[config.mk]
export PLATFORM = asap7
export DESIGN_NAME = axis_reset_sequencer
export DESIGN_NICKNAME = d
export VERILOG_FILES = /design/src/rtl/axis_reset_sequencer.sv
export SDC_FILE = /design/constraint.sdc
export NUM_CORES = 1
export LEC_CHECK = 0
export BUFFER_PORTS_ARGS = -buffer_cell BUFx2_ASAP7_75t_R
export CORE_MARGIN = 1.5
export CORE_UTILIZATION = 40
export CORNER = BC
export CTS_CLUSTER_SIZE = 14
export DETAILED_ROUTE_END_ITERATION = 6
export PLACE_DENSITY = 0.61
export REMOVE_ABC_BUFFERS = 1
export SYNTH_ARGS = -nofsm -noshare
export SYNTH_HDL_FRONTEND = slang
export SYNTH_SLANG_ARGS = --single-unit
[constraint.sdc]
# times in ps, capacitances in fF
create_clock -name aclk -period 380 [get_ports aclk]
set_input_delay 38 -clock aclk [delete_from_list [all_inputs] [get_ports aclk]]
set_output_delay 38 -clock aclk [all_outputs]
set_load 5 [all_outputs]
[src/rtl/axis_reset_sequencer.sv]
// Initiator side of the FIFO reset handshake. It drives registered reset pulses to the
// downstream adapters, waits for their rst_busy lines to clear, and enforces a holdoff.
module axis_reset_sequencer #(
  parameter int NUM_BUSY  = 1,
  parameter int PULSE_LEN = 2,
  parameter int HOLDOFF   = 8,
  parameter int TIMEOUT   = 1023
) (
  input  logic                aclk,
  input  logic                aresetn,
  input  logic                rst_req_i,
  input  logic                graceful_i,
  input  logic                s_axis_tvalid,
  input  logic                s_axis_tready,
  input  logic                s_axis_tlast,
  input  logic [NUM_BUSY-1:0] busy_i,
  output logic                m_aresetn_o,
  output logic                hold_o,
  output logic                ready_o,
  output logic                done_o,
  output logic                timeout_o
);

  typedef enum logic [2:0] {
    S_IDLE,
    S_DRAIN,
    S_ASSERT,
    S_WAIT_BUSY,
    S_HOLDOFF
  } state_e;

  localparam logic [15:0] PULSE_LAST   = 16'(PULSE_LEN - 1);
  localparam logic [15:0] TIMEOUT_LAST = 16'(TIMEOUT - 1);
  localparam logic [15:0] HOLD_LAST    = 16'(HOLDOFF - 1);
  localparam logic [15:0] HOLD_PRE     = 16'(HOLDOFF - 2);

  state_e      state_q, state_d;
  logic [15:0] cnt_q, cnt_d;
  logic        in_packet_q, in_packet_d;
  logic        pending_q, pending_d;
  logic        timeout_q, timeout_d;
  logic        m_aresetn_q, hold_q, ready_q, done_q;
  logic        m_aresetn_d, hold_d, ready_d, done_d;
  logic        hs;
  logic        busy_clear;

  // The stream is only monitored: a beat transfers in any cycle with tvalid && tready.
  assign hs         = s_axis_tvalid && s_axis_tready;
  assign busy_clear = ~|busy_i;

  always_comb begin
    state_d     = state_q;
    cnt_d       = cnt_q;
    timeout_d   = timeout_q;
    done_d      = 1'b0;
    in_packet_d = hs ? !s_axis_tlast : in_packet_q;
    pending_d   = (state_q == S_IDLE) ? 1'b0 : (pending_q || rst_req_i);

    case (state_q)
      S_IDLE: begin
        if (rst_req_i || pending_q) begin
          cnt_d   = 16'd0;
          // Drain only if a packet is still open after this cycle's beat.
          state_d = (graceful_i && in_packet_d) ? S_DRAIN : S_ASSERT;
        end
      end
      S_DRAIN: begin
        if (hs && s_axis_tlast) begin
          state_d = S_ASSERT;
          cnt_d   = 16'd0;
        end
      end
      S_ASSERT: begin
        if (cnt_q == PULSE_LAST) begin
          state_d = S_WAIT_BUSY;
          cnt_d   = 16'd0;
        end else begin
          cnt_d = cnt_q + 16'd1;
        end
      end
      S_WAIT_BUSY: begin
        if (busy_clear) begin
          state_d = S_HOLDOFF;
          cnt_d   = 16'd0;
        end else if (cnt_q == TIMEOUT_LAST) begin
          state_d   = S_HOLDOFF;
          cnt_d     = 16'd0;
          timeout_d = 1'b1;
        end else begin
          cnt_d = cnt_q + 16'd1;
        end
      end
      S_HOLDOFF: begin
        // done_o is registered, so it is raised one count early to land on the exit cycle.
        done_d = (cnt_q == HOLD_PRE);
        if (cnt_q == HOLD_LAST) begin
          state_d = S_IDLE;
          cnt_d   = 16'd0;
        end else begin
          cnt_d = cnt_q + 16'd1;
        end
      end
      default: begin
        state_d = S_ASSERT;
        cnt_d   = 16'd0;
      end
    endcase

    if (state_d == S_ASSERT && state_q != S_ASSERT) begin
      in_packet_d = 1'b0;
    end

    m_aresetn_d = (state_d != S_ASSERT);
    hold_d      = (state_d != S_IDLE);
    ready_d     = (state_d == S_IDLE) && !pending_d;
  end

  always_ff @(posedge aclk or negedge aresetn) begin
    if (!aresetn) begin
      state_q     <= S_ASSERT;
      cnt_q       <= 16'd0;
      in_packet_q <= 1'b0;
      pending_q   <= 1'b0;
      timeout_q   <= 1'b0;
      m_aresetn_q <= 1'b0;
      hold_q      <= 1'b1;
      ready_q     <= 1'b0;
      done_q      <= 1'b0;
    end else begin
      state_q     <= state_d;
      cnt_q       <= cnt_d;
      in_packet_q <= in_packet_d;
      pending_q   <= pending_d;
      timeout_q   <= timeout_d;
      m_aresetn_q <= m_aresetn_d;
      hold_q      <= hold_d;
      ready_q     <= ready_d;
      done_q      <= done_d;
    end
  end

  assign m_aresetn_o = m_aresetn_q;
  assign hold_o      = hold_q;
  assign ready_o     = ready_q;
  assign done_o      = done_q;
  assign timeout_o   = timeout_q;

endmodule

# ---- After elaboration in Yosys (flattened, before gate mapping)
# Cells that the tools add are included.
dict set report word_totals {
  regBits 26
  latchBits 0
  ramBits 0
  romBits 0
  input_bits 8
  output_inout_bits 5
  elab_cells 55
  memories 0
}
dict set report op_classes {
  n_addsub 1
  multipliers 0
  n_div 0
  n_lt_le_gt_ge 0
  eq_ne 13
  shifts 0
  mux 19
  bitwise_logic 0
  reduce_logical 13
}
# operator n
set ops {}
lappend ops {{two-way mux 16 bit} 6}
lappend ops {{case mux 16 bit (5 select lines)} 1}
lappend ops {{equality test 16 x 3 -> 1 bit (second input constant)} 2}
lappend ops {{two-way mux 3 bit} 6}
lappend ops {{adder 16 x 1 -> 16 bit (second input constant)} 1}
lappend ops {{equality test 16 x 1 -> 1 bit (second input constant)} 1}
lappend ops {{equality test 16 x 10 -> 1 bit (second input constant)} 1}
lappend ops {{case mux 3 bit (5 select lines)} 1}
lappend ops {{equality test 3 x 2 -> 1 bit (second input constant)} 3}
lappend ops {{zero test 3 bit} 2}
lappend ops {{inequality test 3 x 2 -> 1 bit (second input constant)} 2}
lappend ops {{logical AND 1 bit} 5}
lappend ops {{two-way mux 1 bit} 4}
lappend ops {{equality test 3 x 1 -> 1 bit (second input constant)} 1}
lappend ops {{equality test 3 bit (second input constant)} 1}
lappend ops {{AND reduction 3 bit} 1}
lappend ops {{nonzero test 3 bit} 1}
lappend ops {{zero test 1 bit} 2}
lappend ops {{two-way mux 2 bit} 1}
lappend ops {{inequality test 2 x 1 -> 1 bit (second input constant)} 1}
lappend ops {{inequality test 2 bit (second input constant)} 1}
lappend ops {{AND reduction 2 bit} 1}
lappend ops {{logical OR 1 bit} 1}

# ---- Depth between registers and ports, before layout
# Gate-level depths: netlist of the first run.
dict set report depth {
  depth_word 9
  depth_mapped 7
  ltp_nobuf 5
}

# ---- Worst setup path after synthesis of the first run
# Ideal clock, no wire load.
dict set report synth_timing {
  kind {reg-to-reg}
  startpoint {register cnt_q[4]}
  endpoint {register cnt_q[13]}
  setup_ps 5.9
  t_arrival_ps 208.8
  t_required_ps 374.1
  path_slack_ps 165.2
  path_stages_with_launch 7
  n_path_buf 1
  synth_period_minus_slack_ps 214.8
  cell_sequence {DFFASRHQNx1 > OR4x1 > NOR3x1 > AOI21x1 > OR4x2 > BUFx6f > OA211x2}
}
dict set report synth_between {
  elab_chain_cells 4
  word_cells_on_any_way 9
  classes_between {1 x add/sub; 3 x eq/ne; 5 x mux}
}
# element line_no
set synth_rtl {}
lappend synth_rtl {{from (decl)} 38} ;# logic [15:0] cnt_q, cnt_d;
lappend synth_rtl {{from (signal assigned)} 131} ;# cnt_q <= cnt_d;
lappend synth_rtl {{adder 16 x 1 -> 16 bit or equality test 16 x 10 -> 1 bit (tied branches)} -}
lappend synth_rtl {{two-way mux 16 bit} 85} ;# end else if (cnt_q == TIMEOUT_LAST) begin
lappend synth_rtl {{two-way mux 16 bit} 82} ;# if (busy_clear) begin
lappend synth_rtl {{case mux 16 bit (5 select lines) *} 59} ;# case (state_q)
# Mark *: on every way between the ends. The rest lies on a longest branch, timed or not.
# A chain may end at the register's enable or synchronous reset.

# ---- Worst setup path in the final report of the first run
dict set report layout_timing {
  startpoint {register cnt_q[4]}
  endpoint {register cnt_q[10]}
}
# The elaborated chain is that of the path after synthesis.

==> impl_metrics.json, run 1 <==
{
  "finalPower_mw": 0.338,
  "die_h_um": 10.3,
  "end_kind": "flip-flop",
  "min_period_ps": 246,
  "max_stage_delay_ps": 61,
  "area_delta_synth_final_pct": 14.9,
  "syn_inst": 144,
  "avgSynthCellArea_um2": 0.148,
  "final_hold_viol_count": 0,
  "reg2reg_depth": 5,
  "register_area_um2": 9.86,
  "irDropWorstVdd_mv": 2.60,
  "vias_per_cell": 6.30,
  "r2r-end": "cnt_q[10]",
  "dieArea_um2": 106,
  "multiInputGateArea_um2": 9.97,
  "max_clock_freq_mhz": 4060,
  "die_width_um": 10.3,
  "cts_hold_buf": 0,
  "fin_util_pct": 48.1,
  "core_area_um2": 50.8,
  "preCtsSetupSlack_ps": 141,
  "yosysWarnings": 1,
  "antenna_cells": 0,
  "ios": 13,
  "slew_violations": 0,
  "reg2reg_setup_slack_ps": 134,
  "start_kind": "flip-flop",
  "clock_latency_ps": 37,
  "clk_path_buf_depth": 2,
  "cts_tree": "built",
  "synth_cell_type_count": 29,
  "fin_area_um2": 24.5,
  "path_delay_family": "simple AND/OR/NAND/NOR gates",
  "vias": 1443,
  "worstPathRequired_ps": 406,
  "rows": 26,
  "num-fill-cells": 267,
  "cts_inserted_buffers": 3,
  "crit_path_max_fanout": 12,
  "stdcell_count": 229,
  "routabilityCongestion": 0.522,
  "relSlewSlack_pct": 72.7,
  "cts.clk_slew.worst_paths_ps": 31,
  "hpwlAfterDp_um": 272,
  "holdCritPathClass": "primary input to async pin",
  "crit_top_cell": "OR4x1",
  "portBuffers": 12,
  "grt_pass1_wl_um": 608,
  "fin_tns_setup_ps": 0,
  "tightest_slew_ps": 87.5,
  "synth-seq-area-share_pct": 46.3,
  "ant_nets": 0,
  "finalClockSkew_ps": 3.70,
  "cpMaxStageDelayCell": "DFFASRHQNx1",
  "drv_cap": 0,
  "dpl_cell_area_um2": 24.1,
  "grt_max_degree": 27,
  "cellPowerDensity_mw_per_mm2": 13800,
  "crit_buf_inv": 0,
  "r2r-start": "cnt_q[4]",
  "wl_m3_um": 184,
  "h-tree-depth": 1,
  "dp_cells": 225,
  "clkSinkCount": 26,
  "initialDrtViolationCount": 29,
  "finalNetCount": 186,
  "worstPathArrival_ps": 272,
  "wirelength_m2_um": 144,
  "period_share_pct": 64.8,
  "grt-ovfl-total": 0,
  "layout-drive-gt1-share_pct": 26.0,
  "drc": 0,
  "wl_per_cell_um": 1.58,
  "path_cells": "OR4x1 > OR4x1 > OR3x1 > XOR2x2 > AND2x2",
  "totalWireLength_um": 361,
  "grt_use_total_pct": 4.22,
  "worstSetupPathType": "flip-flop to flip-flop",
  "initial_core_util_pct": 41.9,
  "cts_resized": 0,
  "finalSetupViolCount": 0,
  "synth_area_um2": 21.3,
  "clock_tree.root_cell": "BUFx2",
  "rsz0062_at_grt": "no",
  "outcome": "completed",
  "ys_ff_latch": 26,
  "p_leak_nw": 11.0,
  "dr.pass1.iters": 3,
  "setup_ws_ps": 134,
  "m4_length_um": 22,
  "post_cts.repair.setup_buffers": 0,
  "timing.hold.ws_ps": 8.16,
  "grt_pass1_vias": 1362,
  "dr.max_layer_used": "M5"
}
==> layout make-up <==
type | count | share of cell area, %
Timing Repair Buffer | 12 | 3.58
Multi-Input combinational cell | 93 | 40.8
Sequential cell | 26 | 40.3
Tie cell | 26 | 4.65
Inverter | 16 | 2.86
Clock buffer | 4 | 1.61
Tap cell | 52 | 6.20
==> flip-flops by register name, indices dropped and copies added, names as in the netlist <==
signal       cells
in_packet_q      1
state_q          3
ready_o          1
pending_q        1
timeout_o        1
hold_o           1
cnt_q           16
m_aresetn_o      1
done_o           1
==> routing by layer <==
layer / vias to the layer above / global-route usage [%]
M1: 546 / -
M2: 835 / 9.24
M3: 53 / 8.63
M4: 9 / 1.12
M5: 0 / 1.46
M6: 0 / 0
M7: - / 0
==> cells in the mapped netlist, drive strengths merged <==
master / n / area share, %
INV: 16 / 3.3
OR5: 1 / 0.55
AO21: 3 / 1.2
BUF: 8 / 3.3
NOR3: 3 / 2.3
AO221: 1 / 0.69
OA211: 8 / 4.4
DFFASRHQN: 26 / 46
XOR2: 3 / 2.3
OAI21: 13 / 7.1
OR3: 10 / 4.1
NAND2: 6 / 2.5
AOI211: 3 / 2.5
AND3: 10 / 4.2
OR2: 8 / 3.3
AND5: 1 / 0.55
OAI22: 1 / 0.69
OA21: 1 / 0.48
AND2: 5 / 2.1
NOR2: 1 / 0.41
TIEHI: 1 / 0.21
AOI21: 3 / 1.6
AND4: 6 / 3.1
OR4: 6 / 2.9
==> cells by family after synthesis <==
family | share of synthesized area (%)
simple gates | 25.9
compound gates | 18.7
flops | 46.3
buf+inv | 6.58
xor+xnor | 2.26
other cells | 0.206
==> worst max path at each step <==
stage | start | slack (ps) | to | cells after the start
detailed placement | cnt_q[4] | 141 | cnt_q[10] | 5
CTS | cnt_q[4] | 137 | cnt_q[10] | 5
floorplan | cnt_q[4] | 151 | cnt_q[10] | 5
finish | cnt_q[4] | 134 | cnt_q[10] | 5
global route | cnt_q[4] | 130 | cnt_q[10] | 5
global placement | cnt_q[4] | 144 | cnt_q[10] | 5
==> placed cells by master, fill, tap and decap left out, drive strengths merged, types with 5 or more instances in the layout <==
cell,synthesis,final
AND2,5,5
AND3,10,10
AND4,6,6
BUF,8,16
DFFASRHQN,26,26
INV,16,16
NAND2,6,6
OA211,8,8
OAI21,13,13
OR2,8,8
OR3,10,10
OR4,6,6
TIEHI,1,26
==> where the power goes <==
part / total [mW] / internal [mW] / switching (mW)
combinational: 0.157 / 0.0691 / 0.0879
clock: 0.0537 / 0.0227 / 0.0310
sequential: 0.128 / 0.101 / 0.0268
total: 0.338 / 0.193 / 0.146
(Power assumes the default switching activity.)
==> inputs of run 2 (changes only) <==
==> constraint.sdc (replaced) <==
# times in ps, capacitances in fF
create_clock -name aclk -period 245 [get_ports aclk]
set_input_delay 24.5 -clock aclk [delete_from_list [all_inputs] [get_ports aclk]]
set_output_delay 24.5 -clock aclk [all_outputs]
set_load 5 [all_outputs]
==> run 2 against run 1 <==
Routed wire length is 4.2% higher. Non-clock buffer count rose by 10. Largest cell class unchanged. Hold slack worse by 4.0 ps. Global-route usage up 0.17 points. Critical path type unchanged. Critical endpoint is now cnt_q[13]. First-iteration DRC count rose by 66%. Register-to-register slack lost 120 ps.
==> impl_metrics.json, run 2 (same netlist as run 1, synthesis figures left out) <==
{
  "dp_cells": 234,
  "grt_pass1_wl_um": 629,
  "crit_path_max_fanout": 8,
  "holdCritPathClass": "primary input to flip-flop",
  "dr.pass1.iters": 2,
  "reg2reg_depth": 6,
  "r2r-start": "cnt_q[5]",
  "initialDrtViolationCount": 48,
  "rsz0062_at_grt": "no",
  "worstPathRequired_ps": 273,
  "irDropWorstVdd_mv": 5.36,
  "crit_buf_inv": 1,
  "h-tree-depth": 1,
  "dieArea_um2": 106,
  "cts.clk_slew.worst_paths_ps": 33,
  "grt-ovfl-total": 0,
  "max_clock_freq_mhz": 4360,
  "path_cells": "OR4x1 > OR4x1 > OR3x1 > BUFx3 > OAI21x1 > OA211x2",
  "clock_latency_ps": 38,
  "drv_cap": 0,
  "grt_max_degree": 27,
  "finalClockSkew_ps": 4.21,
  "biggestRegsByFlops": "cnt_q x16, state_q x3",
  "end_kind": "flip-flop",
  "fin_util_pct": 49.8,
  "antenna_cells": 0,
  "final_cell_mix": "DFFASRHQNx1 (26), TIEHIx1 (26), INVx1 (16), BUFx2 (16), OAI21x1 (13)",
  "clkSinkCount": 26,
  "vias_per_cell": 6.14,
  "period_share_pct": 93.6,
  "m4_length_um": 20,
  "start_kind": "flip-flop",
  "drc": 0,
  "cellPowerDensity_mw_per_mm2": 21300,
  "path_delay_family": "simple AND/OR/NAND/NOR gates",
  "hold_depth": 3,
  "wirelength_m2_um": 157,
  "crit_start": "cnt_q[5]",
  "ant_nets": 0,
  "finalSetupViolCount": 0,
  "grt_use_total_pct": 4.39,
  "clk_path_buf_depth": 2,
  "tightest_slew_ps": 87.7,
  "totalWireLength_um": 376,
  "ios": 13,
  "cts_inserted_buffers": 3,
  "clock_tree.root_cell": "BUFx2",
  "grt_pass1_vias": 1362,
  "relSlewSlack_pct": 72.6,
  "worstPathArrival_ps": 257,
  "min_period_ps": 229,
  "finalNetCount": 196,
  "fin_tns_setup_ps": 0,
  "core_area_um2": 50.8,
  "wl_m3_um": 193,
  "outcome": "completed",
  "worstSetupPathType": "flip-flop to flip-flop",
  "stdcell_count": 239,
  "routabilityCongestion": 0.522,
  "cts_resized": 0,
  "final_hold_viol_count": 0,
  "die_width_um": 10.3,
  "hpwlAfterDp_um": 286,
  "max_stage_delay_ps": 58,
  "vias": 1467,
  "wl_per_cell_um": 1.57,
  "rows": 26,
  "portBuffers": 12,
  "p_leak_nw": 12.3,
  "slew_violations": 0,
  "crit_top_cell": "OR4x1",
  "hold_start": "rst_req_i",
  "layout-drive-gt1-share_pct": 29.9,
  "initial_core_util_pct": 41.9,
  "largest_register_ffs": 16,
  "crit_cells": 6,
  "largest-register": "cnt_q",
  "die_h_um": 10.3,
  "area_delta_synth_final_pct": 19.0,
  "cpMaxStageDelayCell": "DFFASRHQNx1",
  "cts_tree": "built"
}
## run 2: cell types whose count changed in the layout (fill, tap and decap cells not counted), sizes merged
cell  delta
BUF     +10
## run 2: final cells by class
cell class	count	area, µm²
fill	284	25.5
multi-input combinational	93	9.97
sequential	26	9.86
timing repair buffer	22	1.74
tap	52	1.52
tie	26	1.14
inverter	16	0.700
clock buffer	4	0.394
## run 2: power by group
group / internal, mW / switching (mW)
clock: 0.0353 / 0.0483
sequential: 0.156 / 0.0286
combinational: 0.118 / 0.153
total: 0.310 / 0.229
## run 2: metrics by stage
stage	hold slack, ps	total power [mW]	setup slack, ps	area, µm²
CTS	2.45	0.542	16.2	25.3
global placement	38.4	0.457	22.4	24.8
floorplan	-1.29	0.405	16.4	21.7
finish	4.16	0.539	15.7	25.3
detailed placement	38.8	0.459	19.6	24.8
global route	2.28	0.560	10.4	25.3
## run 2: layer usage
| layer | global-route usage [%] | vias up | part of all wire (%) |
|---|---|---|---|
| M1 | - | 566 | - |
| M2 | 10.4 | 832 | 42 |
| M3 | 8.71 | 63 | 51 |
| M4 | 1.00 | 6 | 5.3 |
| M5 | 1.12 | 0 | 1.3 |
| M6 | 0 | 0 | 0 |
| M7 | 0 | - | 0 |
## run 2: path summary, 6_finish.rpt
check / end / slack (ps)
setup / recovery: cnt_q[13] / 16
hold / removal: pending_q / 4
setup reg to reg: cnt_q[13] / 16
hold reg to reg: timeout_o / 39
max in group asynchronous: state_q[1] / 197
min in group asynchronous: ready_o / 7
## run 2: repair_timing
item,CTS,global route
endpoints found under the setup margin,0,0
setup buffers,0,0
hold endpoints to repair,24,0
hold buffers,1,0
## run 2: worst min-delay path: cells and delay by family
family                 cells  cell delay [ps]
AO/OA/AOI/OAI              1               10
buffers and inverters      2               21
